File: src/rtl/btb_pkg.sv
// Shared definitions for the set-associative branch target buffer:
// width-derivation helpers, counter init value and the flush FSM states.
package btb_pkg;

  typedef enum logic [0:0] {
    IDLE  = 1'b0,
    FLUSH = 1'b1
  } fsm_state_e;

  localparam int CTR_WIDTH_DEFAULT = 2;
  localparam logic [CTR_WIDTH_DEFAULT-1:0] CTR_WEAK_TAKEN = 2'b10;

  function automatic int set_bits(input int sets);
    return $clog2(sets);
  endfunction

  // A single-way BTB still carries a 1-bit way index.
  function automatic int way_bits(input int ways);
    return (ways > 1) ? $clog2(ways) : 1;
  endfunction

  function automatic int tag_width(input int pc_width, input int idx_lsb, input int sets);
    return pc_width - idx_lsb - $clog2(sets);
  endfunction

  // Weakly-taken pattern for an arbitrary counter width: MSB set, rest clear.
  function automatic logic [31:0] ctr_weak_taken(input int ctr_width);
    return 32'd1 << (ctr_width - 1);
  endfunction

endpackage

File: src/rtl/btb_assoc_sat_counter_upd.sv
// Next value of a saturating direction counter; never wraps in either direction.
module sat_counter_upd #(
  parameter int CTR_WIDTH = 2
) (
  input  logic [CTR_WIDTH-1:0] ctr,
  input  logic                 taken,
  output logic [CTR_WIDTH-1:0] ctr_next
);

  localparam logic [CTR_WIDTH-1:0] CTR_MAX = '1;
  localparam logic [CTR_WIDTH-1:0] CTR_ONE = CTR_WIDTH'(1);

  always_comb begin
    ctr_next = ctr;
    if (taken) begin
      if (ctr != CTR_MAX) ctr_next = ctr + CTR_ONE;
    end else begin
      if (ctr != '0) ctr_next = ctr - CTR_ONE;
    end
  end

endmodule

File: src/rtl/btb_assoc.sv
// Set-associative BTB: combinational lookup on the fetch PC, registered
// resolve-stage update with per-set round-robin victims, multi-cycle flush.
module btb_assoc
  import btb_pkg::*;
#(
  parameter int PC_WIDTH  = 32,
  parameter int SETS      = 8,
  parameter int WAYS      = 2,
  parameter int CTR_WIDTH = 2,
  parameter int IDX_LSB   = 2
) (
  input  logic                               clk,
  input  logic                               rst_n,
  input  logic [PC_WIDTH-1:0]                pc_current,
  output logic                               pred_hit,
  output logic                               pred_taken,
  output logic [PC_WIDTH-1:0]                pred_target,
  output logic [btb_pkg::way_bits(WAYS)-1:0] pred_way,
  input  logic                               upd_valid,
  input  logic [PC_WIDTH-1:0]                upd_pc,
  input  logic [PC_WIDTH-1:0]                upd_target,
  input  logic                               upd_taken,
  input  logic                               flush_req,
  output logic                               busy
);

  localparam int SET_BITS  = set_bits(SETS);
  localparam int WAY_BITS  = way_bits(WAYS);
  localparam int TAG_WIDTH = tag_width(PC_WIDTH, IDX_LSB, SETS);
  localparam int TAG_LSB   = IDX_LSB + SET_BITS;
  localparam logic [CTR_WIDTH-1:0] CTR_INIT = CTR_WIDTH'(ctr_weak_taken(CTR_WIDTH));
  localparam logic [WAY_BITS-1:0]  LAST_WAY = WAY_BITS'(WAYS - 1);
  localparam logic [SET_BITS-1:0]  LAST_SET = SET_BITS'(SETS - 1);

  fsm_state_e           state_reg;
  logic [SET_BITS-1:0]  flush_cnt_reg;
  logic [WAYS-1:0]      valid_reg  [SETS];
  logic [CTR_WIDTH-1:0] ctr_reg    [SETS][WAYS];
  logic [WAY_BITS-1:0]  victim_reg [SETS];
  logic [TAG_WIDTH-1:0] tag_mem    [SETS][WAYS];
  logic [PC_WIDTH-1:0]  target_mem [SETS][WAYS];

  logic [SET_BITS-1:0]  look_set;
  logic [TAG_WIDTH-1:0] look_tag;
  logic [WAYS-1:0]      look_match;
  logic                 look_hit;
  logic [WAY_BITS-1:0]  look_way;

  logic [SET_BITS-1:0]  upd_set;
  logic [TAG_WIDTH-1:0] upd_tag;
  logic [WAYS-1:0]      upd_match;
  logic                 upd_hit;
  logic [WAY_BITS-1:0]  upd_hit_way;
  logic                 free_any;
  logic [WAY_BITS-1:0]  free_way;
  logic [WAY_BITS-1:0]  alloc_way;
  logic [WAY_BITS-1:0]  victim_next;
  logic [CTR_WIDTH-1:0] ctr_sel;
  logic [CTR_WIDTH-1:0] ctr_upd;
  logic                 upd_en;
  logic                 do_hit;
  logic                 do_alloc;

  assign look_set = pc_current[TAG_LSB-1:IDX_LSB];
  assign look_tag = pc_current[PC_WIDTH-1:TAG_LSB];
  assign upd_set  = upd_pc[TAG_LSB-1:IDX_LSB];
  assign upd_tag  = upd_pc[PC_WIDTH-1:TAG_LSB];

  genvar gi;
  generate
    for (gi = 0; gi < WAYS; gi++) begin : g_way_cmp
      assign look_match[gi] = valid_reg[look_set][gi] && (tag_mem[look_set][gi] == look_tag);
      assign upd_match[gi]  = valid_reg[upd_set][gi]  && (tag_mem[upd_set][gi]  == upd_tag);
    end
  endgenerate

  // Descending scans so the lowest matching / free way is the one that sticks.
  always_comb begin
    look_hit    = 1'b0;
    look_way    = '0;
    upd_hit     = 1'b0;
    upd_hit_way = '0;
    free_any    = 1'b0;
    free_way    = '0;
    for (int w = WAYS - 1; w >= 0; w--) begin
      if (look_match[w]) begin
        look_hit = 1'b1;
        look_way = WAY_BITS'(w);
      end
      if (upd_match[w]) begin
        upd_hit     = 1'b1;
        upd_hit_way = WAY_BITS'(w);
      end
      if (!valid_reg[upd_set][w]) begin
        free_any = 1'b1;
        free_way = WAY_BITS'(w);
      end
    end
  end

  assign busy        = (state_reg == FLUSH);
  assign pred_hit    = look_hit && !busy;
  assign pred_taken  = pred_hit ? ctr_reg[look_set][look_way][CTR_WIDTH-1] : 1'b0;
  assign pred_target = pred_hit ? target_mem[look_set][look_way] : '0;
  assign pred_way    = pred_hit ? look_way : '0;

  assign alloc_way   = free_any ? free_way : victim_reg[upd_set];
  assign victim_next = (victim_reg[upd_set] == LAST_WAY) ? '0 : victim_reg[upd_set] + WAY_BITS'(1);
  assign ctr_sel     = ctr_reg[upd_set][upd_hit_way];

  // A flush request wins over an update presented in the same cycle.
  assign upd_en   = (state_reg == IDLE) && !flush_req && upd_valid;
  assign do_hit   = upd_en && upd_hit;
  assign do_alloc = upd_en && !upd_hit && upd_taken;

  sat_counter_upd #(
    .CTR_WIDTH(CTR_WIDTH)
  ) u_ctr_upd (
    .ctr     (ctr_sel),
    .taken   (upd_taken),
    .ctr_next(ctr_upd)
  );

  always_ff @(posedge clk or negedge rst_n) begin
    if (!rst_n) begin
      state_reg     <= IDLE;
      flush_cnt_reg <= '0;
      for (int s = 0; s < SETS; s++) begin
        valid_reg[s]  <= '0;
        victim_reg[s] <= '0;
        for (int w = 0; w < WAYS; w++) ctr_reg[s][w] <= '0;
      end
    end else begin
      case (state_reg)
        IDLE: begin
          if (flush_req) begin
            state_reg     <= FLUSH;
            flush_cnt_reg <= '0;
          end else if (do_hit) begin
            ctr_reg[upd_set][upd_hit_way] <= ctr_upd;
          end else if (do_alloc) begin
            valid_reg[upd_set][alloc_way] <= 1'b1;
            ctr_reg[upd_set][alloc_way]   <= CTR_INIT;
            if (!free_any) victim_reg[upd_set] <= victim_next;
          end
        end
        FLUSH: begin
          valid_reg[flush_cnt_reg]  <= '0;
          victim_reg[flush_cnt_reg] <= '0;
          flush_cnt_reg             <= flush_cnt_reg + SET_BITS'(1);
          if (flush_cnt_reg == LAST_SET) state_reg <= IDLE;
        end
        default: state_reg <= IDLE;
      endcase
    end
  end

  // Tag/target payload carries no reset; validity lives in valid_reg.
  always_ff @(posedge clk) begin
    if (do_hit && upd_taken) begin
      target_mem[upd_set][upd_hit_way] <= upd_target;
    end
    if (do_alloc) begin
      tag_mem[upd_set][alloc_way]    <= upd_tag;
      target_mem[upd_set][alloc_way] <= upd_target;
    end
  end

endmodule

File: config.mk
export PLATFORM = asap7
export DESIGN_NAME = btb_assoc
export DESIGN_NICKNAME = d
export VERILOG_FILES = /design/src/rtl/btb_pkg.sv /design/src/rtl/btb_assoc_sat_counter_upd.sv /design/src/rtl/btb_assoc.sv
export SDC_FILE = /design/constraint.sdc
export NUM_CORES = 1
export LEC_CHECK = 0
export BUFFER_PORTS_ARGS = -buffer_cell BUFx2_ASAP7_75t_R
export CORE_MARGIN = 1.2
export CORE_UTILIZATION = 40
export CORNER = TC
export CTS_BUF_LIST = BUFx4_ASAP7_75t_R BUFx8_ASAP7_75t_R BUFx16f_ASAP7_75t_R
export CTS_CLUSTER_SIZE = 10
export DETAILED_ROUTE_END_ITERATION = 8
export PLACE_DENSITY_LB_ADDON = 0.3
export SLEW_MARGIN = 5
export SYNTH_ARGS = -nofsm -noshare
export SYNTH_HDL_FRONTEND = slang
export SYNTH_SLANG_ARGS = --single-unit
File: constraint.sdc
# times in ps, capacitances in fF
create_clock -name clk -period 580 [get_ports clk]
set_input_delay 58 -clock clk [delete_from_list [all_inputs] [get_ports clk]]
set_output_delay 58 -clock clk [all_outputs]
set_load 1 [all_outputs]
## Word level (Yosys, flattened, before mapping)

Memory sizes are Yosys's and may differ from the RTL's.
Cells that the tools add are included.
Widths: inputs -> output; s select.

| cells by class | value |
|---|---|
| muxes and demuxes | 152 |
| eq/ne operators | 11 |
| shifts and indexed selects | 0 |
| divide/modulo/power cells | 0 |
| bitwise logic cells | 80 |
| $lt $le $gt $ge | 12 |
| multipliers | 0 |
| reduce and logical (&&, ||, !) cells | 24 |
| add/sub/neg operators | 4 |

Operator list:

| operator | count |
|---|---|
| $mux 32 | 8 |
| $mux 64 | 2 |
| $eq 27x27->1 | 4 |
| $mux 1 | 86 |
| $demux 32 s1 | 2 |
| $or 1x1->1 | 64 |
| $mux 54 | 1 |
| $mux 16 | 3 |
| $mux 2 | 17 |
| $and 16x16->16 | 2 |
| $bwmux 32 | 1 |
| $mux 8 | 4 |
| $not 16->16 | 2 |
| $or 16x16->16 | 2 |
| $pmux 16 s2 | 1 |
| $demux 27 s1 | 1 |
| $mux 27 | 1 |
| $bmux 4 s3 | 2 |
| $demux 4 s3 | 2 |
| $mux 4 | 6 |
| $logic_and 1x1->1 | 16 |
| $pmux 8 s2 | 1 |
| $bmux 2 s3 | 2 |
| $demux 2 s3 | 2 |
| other kinds (29) | 51 |

| storage, ports and cells | value |
|---|---|
| bits in registers | 60 |
| ROM bits | 0 |
| word-level logic and storage cells | 319 |
| bits of input ports | 101 |
| memories | 2 |
| latch bits | 0 |
| bits in writable memories | 944 |

Memory list:

| memory | words | bits a word | rd ports | clocked after memory_dff | write ports | line | text |
|---|---|---|---|---|---|---|---|
| target_mem | 8 | 64 | 1 | 0 | 1 | btb_assoc.sv:41 | `logic [PC_WIDTH-1:0] target_mem [SETS][WAYS];` |
| tag_mem | 8 | 54 | 2 | 0 | 1 | btb_assoc.sv:40 | `logic [TAG_WIDTH-1:0] tag_mem [SETS][WAYS];` |

## Depth between registers and ports, before layout

Gate-level depths: netlist of the first run.

| depth | value |
|---|---|
| word-level depth | 18 |
| mapped depth | 18 |

## Modules after synthesis

A second synthesis of the first run with hierarchy kept.

| unflattened totals | value |
|---|---|
| cells, all modules | 6,943 |
| area total of the unflattened synthesis | 825.024 sq um |

By module, submodules not included:

| module | times used | cells an instance | area an instance (sq um) |
|---|---|---|---|
| btb_assoc | 1 | 6,940 | 824.703 |
| sat_counter_upd | 1 | 3 | 0.321 |

## Worst setup path after synthesis of the first run

No wires, ideal clock.

| timing path | value |
|---|---|
| path kind | input to output |
| start point | in pc_current[3] |
| end point | out pred_target[24] |
| cell stages on the path | 15 |
| arrival time | 510.9 ps |
| path slack | 11.1 ps |
| required time | 522.0 ps |
| path through | BUFx3 > BUFx3 > BUFx4f > BUFx3 > NAND2x1 > OA211x2 > OR3x1 > AO33x2 > OR4x1 > NOR3x1 > AND5x1 > NAND2x1 > BUFx2 > OA211x2 > OA21x2 |

| on the way | value |
|---|---|
| cells in the longest elaborated chain, start to end | 12 |
| elaborated cells between the ends (all ways) | 19 |
| classes of those cells | eq/ne (2); mux (10); bitwise (2); reduce/logical (3); memory (2) |

Ends and longest elaborated chain:

| what | line | text |
|---|---|---|
| start, declared | btb_assoc.sv:14 | `input logic [PC_WIDTH-1:0] pc_current,` |
| branches (longest 11 deep; another with $mem_v2 8x54) | n/a |  |
| $mux 32 * | btb_assoc.sv:104 | `assign pred_target = pred_hit ? target_mem[look_set][look_way] : '0;` |
| end, declared | btb_assoc.sv:17 | `output logic [PC_WIDTH-1:0] pred_target,` |

Mark *: on every way between the ends. The select of a mux whose other input is x is not followed.

==> results of run 1 <==
-- power groups by stage --
stage / clock network, mW / logic [mW] / registers, mW
2_1_floorplan: 0 / 0.950 / 2.65
3_3_place_gp: 0 / 1.16 / 2.67
3_5_place_dp: 0 / 1.17 / 2.67
4_1_cts: 2.26 / 1.18 / 2.62
5_1_grt: 2.33 / 1.24 / 2.63
6_report: 2.25 / 1.20 / 2.62
-- layout by cell type (no fill, tap or decap), drive strengths merged, types with 166 or more instances in the layout --
cell type,instances
AND3,251
DFFHQN,944
INV,717
AO21,883
OA21,332
BUF,923
NAND2,753
AO32,166
OR3,285
OA211,521
NOR2,455
-- kinds of logic (layout without fill, tap and decap cells) --
kind of cell             after synthesis  count (layout)
AO/OA/AOI/OAI                       2182            2182
XOR/XNOR                              72              72
adder cells (fa/ha/maj)                4               4
buffers and inverters               1340            1645
flip-flops                          1004            1004
other                                  1              60
AND/OR/NAND/NOR                     1991            1991
-- per-stage QoR --
step	power, mW	worst slack [ps]	cell area, sq um	cells	hold WS [ps]
detailed placement	3.84	-52.8	843	7190	53.6
finish	6.07	-82.8	889	7371	12.7
CTS	6.06	-78.8	887	7364	0.0789
global placement	3.83	-52.1	843	7190	53.0
floorplan	3.60	11.1	802	6653	36.8
global route	6.20	-92.2	889	7371	4.77
-- synth_stat cells, types with 9 or more instances --
master       count
OAI22x1         36
NAND2x1        747
AND5x1          18
OR3x1          284
AO32x1         166
AOI211x1        13
AND2x2          80
XOR2x2          21
DFFHQNx1       944
DFFASRHQNx1     60
AO221x1         24
AND3x1         251
NOR2x1         453
AOI21x1         39
OA22x2          20
AND4x1          43
OAI21x1         55
BUFx6f          23
INVx1          715
OR5x1           17
OA211x2        521
BUFx3          113
AO22x1          44
NOR3x1          17
OR2x2           34
OA21x2         332
AO21x1         881
XNOR2x2         51
OR4x1           25
OA33x2           9
AOI22x1         12
BUFx2          483
-- critical path, stage by stage, from the launching register on --
cell and delay (ps):
DFFHQNx1 63, NAND2x1 12, OA211x2 38, OR3x1 29, OA21x2 22, XOR2x2 28, OR4x1 37, OR5x1 40
OR5x2 75, NAND2x2 27, BUFx6f 23, BUFx6f 19, OA211x2 34, OA21x2 26, BUFx3 17
-- final cells by class --
cell class                      instances  area (sq um)
Inverter                              716          31.5
Tap cell                              413          12.0
Fill cell                            9908          1100
Tie cell                               60          2.62
Timing Repair Buffer                  799          83.2
Clock buffer                          124          37.1
Sequential cell                      1004           298
Clock inverter                          6          2.58
Multi-Input combinational cell       4249           422
-- metal layers --
metal | GRT usage | wire (um) | vias up
M1 | - | - | 23200
M2 | 0.304 | 8940 | 36100
M3 | 0.262 | 11900 | 5051
M4 | 0.0364 | 3350 | 454
M5 | 0.0203 | 586 | 17
M6 | 0.0000557 | 10 | 4
M7 | 0.000448 | 10 | -
-- timing repair --
item | in CTS | in global routing
setup endpoints to repair | 35 | 35
setup buffers | 2 | 4
resized for setup | 31 | 32
gates cloned | 2 | 3
endpoints found under the hold margin | 293 | 0
hold buffers | 40 | 0
pin swaps | 4 | 13
-- final timing paths --
path	startpoint	end	slack, ps	cells past startpoint
max	tag_mem[6][33]	pred_target[30]	-83	14
min	upd_pc[15]	tag_mem[2][10]	13	2
max reg2reg	valid_reg[0]	target_mem[6][55]	18	15
min reg2reg	target_mem[0][62]	target_mem[0][62]	53	1
max in group asynchronous	rst_n	ctr_reg[23]	511	4
min in group asynchronous	rst_n	flush_cnt_reg[1]	21	4
==> qor.txt, run 1 <==
status - finished with violations
violated checks - setup timing
Num Clock Sinks - 1004
post-synthesis adder-cell area fraction - 0.000656
worst min-delay path category - in -> reg
peak supply drop - 3.90 mV
xor/xnor share of the synthesized area - 0.0144
clock group share of total power - 0.371
Setup crit start kind - register
Clk pin slew, worst setup/hold paths - 12 ps
Root Driver - BUFx16f
Max clock buf depth - 3
Port Buffer Count - 132
initial detailed-routing violation count - 1731
Avg Inst Size Synth - 0.121 sq um
first-pass GRT wire length - 34.7 mm
Synth Register Bits - 1004
Syn Inst Count - 6594
CTS buffer count - 110
max-slew violations - 0
Setup Crit Path Kind - reg -> out
die area - 2220 sq um
power density over the cells - 6830 nW/um^2
critical path arrival - 605 ps
final wirelength - 24.8 mm
Largest register FFs - 512
Core Rows - 165
remaining antenna violation count after routing - 0
largest family of logic cells by synthesized area - compound AO/OA/AOI/OAI gates
worst path required time - 522 ps
most area-consuming cells after synthesis - DFFHQNx1 34%, AO21x1 9.6%, NAND2x1 8.2%
setup TNS - -2493 ps
final hold vios - 0
Main synth FF type - DFFHQNx1
Core Area - 1990 sq um
Reg power frac - 0.432
Pre-antenna DRT Iters - 5
CTS tree - done
Logic pwr share - 0.197
P_leak - 888 nW
CP max FO - 6
Setup violations, final - 35
Total Routing Usage GR - 0.128
largest net degree at the start of global routing - 123
RSZ-0062 raised after global routing - true
area leader, netlist - DFFHQNx1
clock skew - 21.0 ps
Simple-Gate Fraction of Synth Area - 0.223
switching power - 1.63 mW
CP Capture Type - primary output
Synth Warn # - 1
vias in the first global route - 54000
gp weighted congestion - 0.643
post-DP HPWL - 17.3 mm
Max Freq - 1.51 GHz
number of I/O pins - 137
antenna cells - 0
H-tree Lvls - 3
share of layout cells above drive strength 1 - 0.295
DRC viols - 0
mapped cell area - 800 sq um
Worst-Margin Slew - 298 ps
compound-cell area share of the yosys netlist - 0.288
number of nets in the layout - 7041
Final min period - 663 ps
Final Util - 0.447
Post-synth ARST share - 0.0598
total gr overflow - 0
Syn-to-layout area delta - 11.1%
vias per inst - 8.79
Die Ht - 47.1 um
wire length per cell - 3.36 um
Rel. slew slack - 0.0688
setup ws final - -82.8 ps
die width - 47.1 um
Sw Ratio - 0.269
total of max-cap violations - 0
Worst-Skew Late Latency - 107 ps
top-area cell type share of the netlist area - 0.344
Starting Density - 0.402
Vias - 64800
post-synthesis sequential area ratio - 0.373
count of cell types in the netlist - 51
period utilisation layout - 1.14
Int Pwr - 4.44 mW
Power figures use the tool's default switching activity.
==> run 2: changes to the inputs <==
--- a/config.mk
+++ b/config.mk
@@ -7,7 +7,7 @@
 export LEC_CHECK = 0
 export BUFFER_PORTS_ARGS = -buffer_cell BUFx2_ASAP7_75t_R
 export CORE_MARGIN = 1.2
-export CORE_UTILIZATION = 40
+export CORE_UTILIZATION = 35
 export CORNER = TC
 export CTS_BUF_LIST = BUFx4_ASAP7_75t_R BUFx8_ASAP7_75t_R BUFx16f_ASAP7_75t_R
 export CTS_CLUSTER_SIZE = 10
==> qor.txt, run 2 (synthesis results as in run 1) <==
status - finished with violations (unchanged)
violated checks - setup timing (unchanged)
Largest register FFs - 512 (unchanged)
critical path arrival - 606 ps (was 605 ps)
Syn-to-layout area delta - 11.0% (was 11.1%)
most frequent cells in the layout - 944 x DFFHQNx1, 881 x AO21x1, 746 x NAND2x1 (unchanged)
Max clock buf depth - 3 (unchanged)
critical path, cell by cell - NAND2x1 > OA211x2 > INVx1 > OA211x2 > AO221x1 > OR5x1 > OR5x1 > OR5x2 > BUFx6f > NAND2x2 > BUFx6f > BUFx12f > AO21x1 > AND3x1 > BUFx3 (was NAND2x1 > OA211x2 > OR3x1 > OA21x2 > XOR2x2 > OR4x1 > OR5x1 > OR5x2 > NAND2x2 > BUFx6f > BUFx6f > OA211x2 > OA21x2 > BUFx3)
Setup crit start kind - register (unchanged)
Port Buffer Count - 132 (unchanged)
largest net degree at the start of global routing - 129 (was 123)
final hold vios - 0 (unchanged)
Finished Cell Area - 888 sq um (was 889 sq um)
total of max-cap violations - 0 (unchanged)
Setup violations, final - 35 (unchanged)
M3 Track Usage GR - 0.235 (was 0.262)
CTS buffer count - 110 (unchanged)
Reg power frac - 0.432 (about the same)
power density over the cells - 6840 nW/um^2 (was 6830 nW/um^2)
DRC viols - 0 (unchanged)
Global Route M4 Usage - 0.0370 (was 0.0364)
Num Clock Sinks - 1004 (unchanged)
Clk pin slew, worst setup/hold paths - 11 ps (was 12 ps)
Rel. slew slack - 0.0984 (was 0.0688)
Final min period - 664 ps (was 663 ps)
period utilisation layout - 1.15 (was 1.14)
gp weighted congestion - 0.646 (was 0.643)
Max Freq - 1.51 GHz (about the same)
worst min-delay path category - in -> reg (unchanged)
Worst-Margin Slew - 288 ps (was 298 ps)
Die Ht - 50.2 um (was 47.1 um)
DP Area - 842 sq um (was 843 sq um)
CP max FO - 6 (unchanged)
antenna cells - 0 (unchanged)
FILL cells - 10700 (was 9908)
final wirelength - 25.3 mm (was 24.8 mm)
post-DP HPWL - 17.7 mm (was 17.3 mm)
Pre-antenna DRT Iters - 4 (was 5)
peak supply drop - 4.12 mV (was 3.90 mV)
total gr overflow - 0 (unchanged)
Core Area - 2270 sq um (was 1990 sq um)
number of nets in the layout - 7016 (was 7041)
Core Rows - 176 (was 165)
max-slew violations - 0 (unchanged)
die width - 50.2 um (was 47.1 um)
setup ws final - -84.1 ps (was -82.8 ps)
H-tree Lvls - 3 (unchanged)
Starting Density - 0.353 (was 0.402)
die area - 2520 sq um (was 2220 sq um)
initial detailed-routing violation count - 1625 (was 1731)
Logic pwr share - 0.196 (was 0.197)
vias in the first global route - 53700 (was 54000)
Worst-Skew Late Latency - 103 ps (was 107 ps)
share of layout cells above drive strength 1 - 0.293 (was 0.295)
Vias - 64700 (was 64800)
Total Routing Usage GR - 0.115 (was 0.128)
CTS tree - done (unchanged)
vias per inst - 8.77 (was 8.79)
worst path required time - 522 ps (about the same)
switching power - 1.65 mW (was 1.63 mW)
RSZ-0062 raised after global routing - true (unchanged)
CP max stage cell - DFFASRHQNx1 (was OR5x2)
clock group share of total power - 0.373 (was 0.371)
remaining antenna violation count after routing - 0 (unchanged)
number of I/O pins - 137 (unchanged)
CP Capture Type - primary output (unchanged)
clock skew - 16.0 ps (was 21.0 ps)
CP max stage delay - 67 ps (was 75 ps)
Setup Crit Path Kind - reg -> out (unchanged)
Sw Ratio - 0.271 (was 0.269)
gr busiest metal - M2 (unchanged)
most common cell after layout, fill and taps aside - DFFHQNx1 (unchanged)
wire length per cell - 3.43 um (was 3.36 um)
Int Pwr - 4.43 mW (was 4.44 mW)
P_leak - 889 nW (was 888 nW)
first-pass GRT wire length - 35.3 mm (was 34.7 mm)
Root Driver - BUFx16f (unchanged)
GRT M2 Usage - 0.266 (was 0.304)
Final Total Pwr - 6.08 mW (was 6.07 mW)
==> run 2: cell types whose count changed in the layout (fill, tap and decap cells not counted), moves of 2 or more <==
cell,change
BUFx3,-26
BUFx2,+8
BUFx24,+4
BUFx4f,+2
CKINVDCx20,+2
BUFx6f,-13
==> run 2: worst max-delay path: cells and delay by family (launching register included) <==
family / cells / cell delay (ps)
AND/OR/NAND/NOR: 6 / 207
AO/OA/AOI/OAI: 4 / 123
buffers and inverters: 5 / 96
flip-flops: 1 / 67
==> run 2: repair_timing <==
action | 4_1_cts | 5_1_grt
hold endpoints to repair | 342 | 0
cloned | 3 | 0
setup buffers | 5 | 4
setup endpoints to repair | 35 | 35
resized for setup | 43 | 0
pin swaps | 6 | 2
hold buffers | 41 | 0
==> run 2: layout make-up <==
type	instances	area, sq um	area share
clock inverter	7	3.02	0.00340
tap	441	12.9	0.0145
inverter	716	31.5	0.0355
sequential	1004	298	0.336
tie	60	2.62	0.00296
clock buffer	124	36.9	0.0416
multi-input combinational	4249	421	0.475
timing repair buffer	774	81.6	0.0919
==> run 2: routing by layer <==
metal  routed length, um  vias to the layer above
M6                    13                        5
M2                  9370                    36300
M3                 12200                     4709
M7                    21                        -
M1                     -                    23100
M4                  3170                      453
M5                   539                       19
==> run 2: per-stage QoR <==
step	worst slack, ps	cells	hold slack [ps]	utilization	setup TNS [ps]
6_report	-84.1	7375	15.5	0.391	-2633
5_1_grt	-98.2	7375	9.89	0.391	-3127
4_1_cts	-96.0	7370	0.385	0.391	-3078
3_5_place_dp	-102	7191	53.8	0.371	-32343
3_3_place_gp	-102	7191	53.1	0.371	-31284
2_1_floorplan	11.1	6653	36.8	-	0
==> run 2: power by group through the flow <==
stage | Combinational, mW | Sequential [mW] | Clock [mW]
after floorplan | 0.950 | 2.65 | 0
final | 1.19 | 2.62 | 2.26
after global placement | 1.15 | 2.67 | 0
after global routing | 1.23 | 2.63 | 2.34
after CTS | 1.17 | 2.62 | 2.27
after detailed placement | 1.16 | 2.67 | 0
==> run 2: worst paths after layout <==
kind	start	to	slack, ps	depth (start not counted)
setup / recovery	valid_reg[0]	pred_target[31]	-84	15
setup reg to reg	tag_mem[3][24]	target_mem[7][5]	28	13
max in group asynchronous	rst_n	valid_reg[5]	502	4
min in group asynchronous	rst_n	ctr_reg[12]	19	4
hold / removal	upd_pc[12]	tag_mem[2][7]	15	3
hold reg to reg	target_mem[0][62]	target_mem[0][62]	54	1
==> run 3: changes to the inputs <==
--- a/config.mk
+++ b/config.mk
@@ -13,6 +13,7 @@
 export CTS_CLUSTER_SIZE = 10
 export DETAILED_ROUTE_END_ITERATION = 8
 export PLACE_DENSITY_LB_ADDON = 0.3
+export SKIP_LAST_GASP = 1
 export SLEW_MARGIN = 5
 export SYNTH_ARGS = -nofsm -noshare
 export SYNTH_HDL_FRONTEND = slang
==> qor.txt, run 3 (synthesis results as in run 1) <==
Sw Ratio - 0.271 (about the same)
die width - 50.2 um (unchanged)
Register Area - 298 sq um (unchanged)
most common cell after layout, fill and taps aside - DFFHQNx1 (unchanged)
most frequent cells in the layout - 944 x DFFHQNx1, 881 x AO21x1, 746 x NAND2x1 (unchanged)
RSZ-0062 raised after global routing - true (unchanged)
Die Ht - 50.2 um (unchanged)
Final Total Pwr - 6.07 mW (was 6.08 mW)
final hold vios - 0 (unchanged)
CP delay by family, top - simple AND/OR/NAND/NOR gates (unchanged)
Largest register FFs - 512 (unchanged)
worst min-delay path category - in -> reg (unchanged)
status - finished with violations (unchanged)
worst setup path startpoint - valid_reg[0] (unchanged)
Total Routing Usage GR - 0.115 (unchanged)
reg2reg start - tag_mem[3][24] (unchanged)
clock group share of total power - 0.373 (about the same)
P_leak - 888 nW (was 889 nW)
FILL cells - 10700 (about the same)
CP max stage delay - 67 ps (about the same)
H-tree Lvls - 3 (unchanged)
worst hold slack - 16.0 ps (was 15.5 ps)
switching power - 1.65 mW (about the same)
CP max FO - 6 (unchanged)
gp weighted congestion - 0.646 (unchanged)
Setup crit start kind - register (unchanged)
Buf+Inv Stages, Crit Path - 5 (unchanged)
number of nets in the layout - 7016 (unchanged)
hold path depth - 3 (unchanged)
total gr overflow - 0 (unchanged)
wire length per cell - 3.43 um (about the same)
clock skew - 16.0 ps (about the same)
worst hold start - upd_pc[12] (unchanged)
Max clock buf depth - 3 (unchanged)
setup ws final - -88.0 ps (was -84.1 ps)
CP Capture Type - primary output (unchanged)
Int Pwr - 4.43 mW (about the same)
Core Rows - 176 (unchanged)
Syn-to-layout area delta - 11.0% (about the same)
Final min period - 668 ps (was 664 ps)
Port Buffer Count - 132 (unchanged)
Setup violations, final - 35 (unchanged)
Root Driver - BUFx16f (unchanged)
M3 Track Usage GR - 0.235 (about the same)
initial detailed-routing violation count - 1659 (was 1625)
Worst-Margin Slew - 286 ps (was 288 ps)
share of layout cells above drive strength 1 - 0.293 (unchanged)
vias per inst - 8.77 (about the same)
CTS tree - done (unchanged)
peak supply drop - 4.12 mV (about the same)
Vias - 64600 (was 64700)
Pre-antenna DRT Iters - 6 (was 4)
largest net degree at the start of global routing - 129 (unchanged)
number of I/O pins - 137 (unchanged)
Multi-input gate area - 421 sq um (unchanged)
vias in the first global route - 53700 (about the same)
critical path arrival - 610 ps (was 606 ps)
FF-to-FF setup slack - 26 ps (was 28 ps)
Setup Crit Path Kind - reg -> out (unchanged)
violated checks - setup timing (unchanged)
CTS buffer count - 110 (unchanged)
die area - 2520 sq um (unchanged)
Starting Density - 0.353 (unchanged)
max-slew violations - 0 (unchanged)
total of max-cap violations - 0 (unchanged)
Clk pin slew, worst setup/hold paths - 11 ps (about the same)
critical path, cell by cell - NAND2x1 > OA211x2 > INVx1 > OA211x2 > AO221x1 > OR5x1 > OR5x1 > OR5x2 > BUFx6f > NAND2x2 > BUFx6f > BUFx12f > AO21x1 > AND3x1 > BUFx3 (unchanged)
Worst-Skew Late Latency - 103 ps (about the same)
Logic pwr share - 0.196 (about the same)
stages on the worst setup path - 15 (unchanged)
Rel. slew slack - 0.108 (was 0.0984)
remaining antenna violation count after routing - 0 (unchanged)
GRT M2 Usage - 0.266 (about the same)
first-pass GRT wire length - 35.3 mm (about the same)
power density over the cells - 6840 nW/um^2 (about the same)
Core Area - 2270 sq um (unchanged)
Global Route M4 Usage - 0.0370 (about the same)
DRC viols - 0 (unchanged)
period utilisation layout - 1.15 (about the same)
CP max stage cell - DFFASRHQNx1 (unchanged)
Num Clock Sinks - 1004 (unchanged)
final wirelength - 25.3 mm (about the same)
Reg power frac - 0.432 (about the same)
worst r2r path cells - 13 (unchanged)
worst path required time - 522 ps (about the same)
gr busiest metal - M2 (unchanged)
post-DP HPWL - 17.7 mm (unchanged)
Max Freq - 1.50 GHz (was 1.51 GHz)
antenna cells - 0 (unchanged)
-- run 3: cell count changes in the layout (fill, tap and decap cells not counted) --
cell   delta
BUFx2    +12
BUFx3    -12
-- run 3: timing repair --
| item | 4_1_cts | 5_1_grt |
|---|---|---|
| cloned | 3 | 0 |
| setup buffers | 5 | 4 |
| endpoints found under the setup margin | 35 | 35 |
| resized for setup | 28 | 3 |
| pin swaps | 4 | 2 |
| endpoints found under the hold margin | 342 | 0 |
| hold buffers | 41 | 0 |
-- run 3: final timing paths --
kind                                     end
max                          pred_target[31]
min                            tag_mem[2][7]
max reg2reg                    tag_mem[5][2]
min reg2reg                target_mem[4][62]
max in group asynchronous       valid_reg[5]
min in group asynchronous        ctr_reg[12]
-- run 3: metrics by stage --
stage               utilization  setup WS, ps  instance area, sq um  instances  TNS (ps)
finish                    0.391         -88.0                   888       7375     -2744
global route              0.391         -98.2                   888       7375     -3146
CTS                       0.391         -97.0                   887       7370     -3099
detailed placement        0.371          -102                   842       7191    -32343
global placement          0.371          -102                   842       7191    -31284
floorplan                     -          11.1                   802       6653         0
-- run 3: power groups by stage --
stage                     combinational (mW)  clock, mW  sequential, mW
final                                   1.19       2.26            2.62
after global routing                    1.23       2.34            2.63
after CTS                               1.17       2.27            2.62
after detailed placement                1.16          0            2.67
after global placement                  1.15          0            2.67
after floorplan                        0.950          0            2.65
-- run 3: worst min-delay path, cell delays in order --
cell and delay [ps]:
BUFx2 15, BUFx2 26, AO21x1 25
-- run 3: layer usage --
layer | wire length [um] | up-vias | part of all wire
M3 | 12200 | 4778 | 0.48
M6 | 4 | 5 | 0.00016
M7 | 20 | - | 0.00079
M4 | 3180 | 431 | 0.13
M2 | 9370 | 36300 | 0.37
M5 | 543 | 7 | 0.021
M1 | - | 23100 | -
-- run 3: layout make-up --
cell class              count  share of cell area
clock buffers             124              0.0416
clock inverters             7             0.00340
inverters                 716              0.0355
multi-input cells        4249               0.475
flip-flops and latches   1004               0.336
well taps                 441              0.0145
tie cells                  60             0.00296
repair buffers            774              0.0917
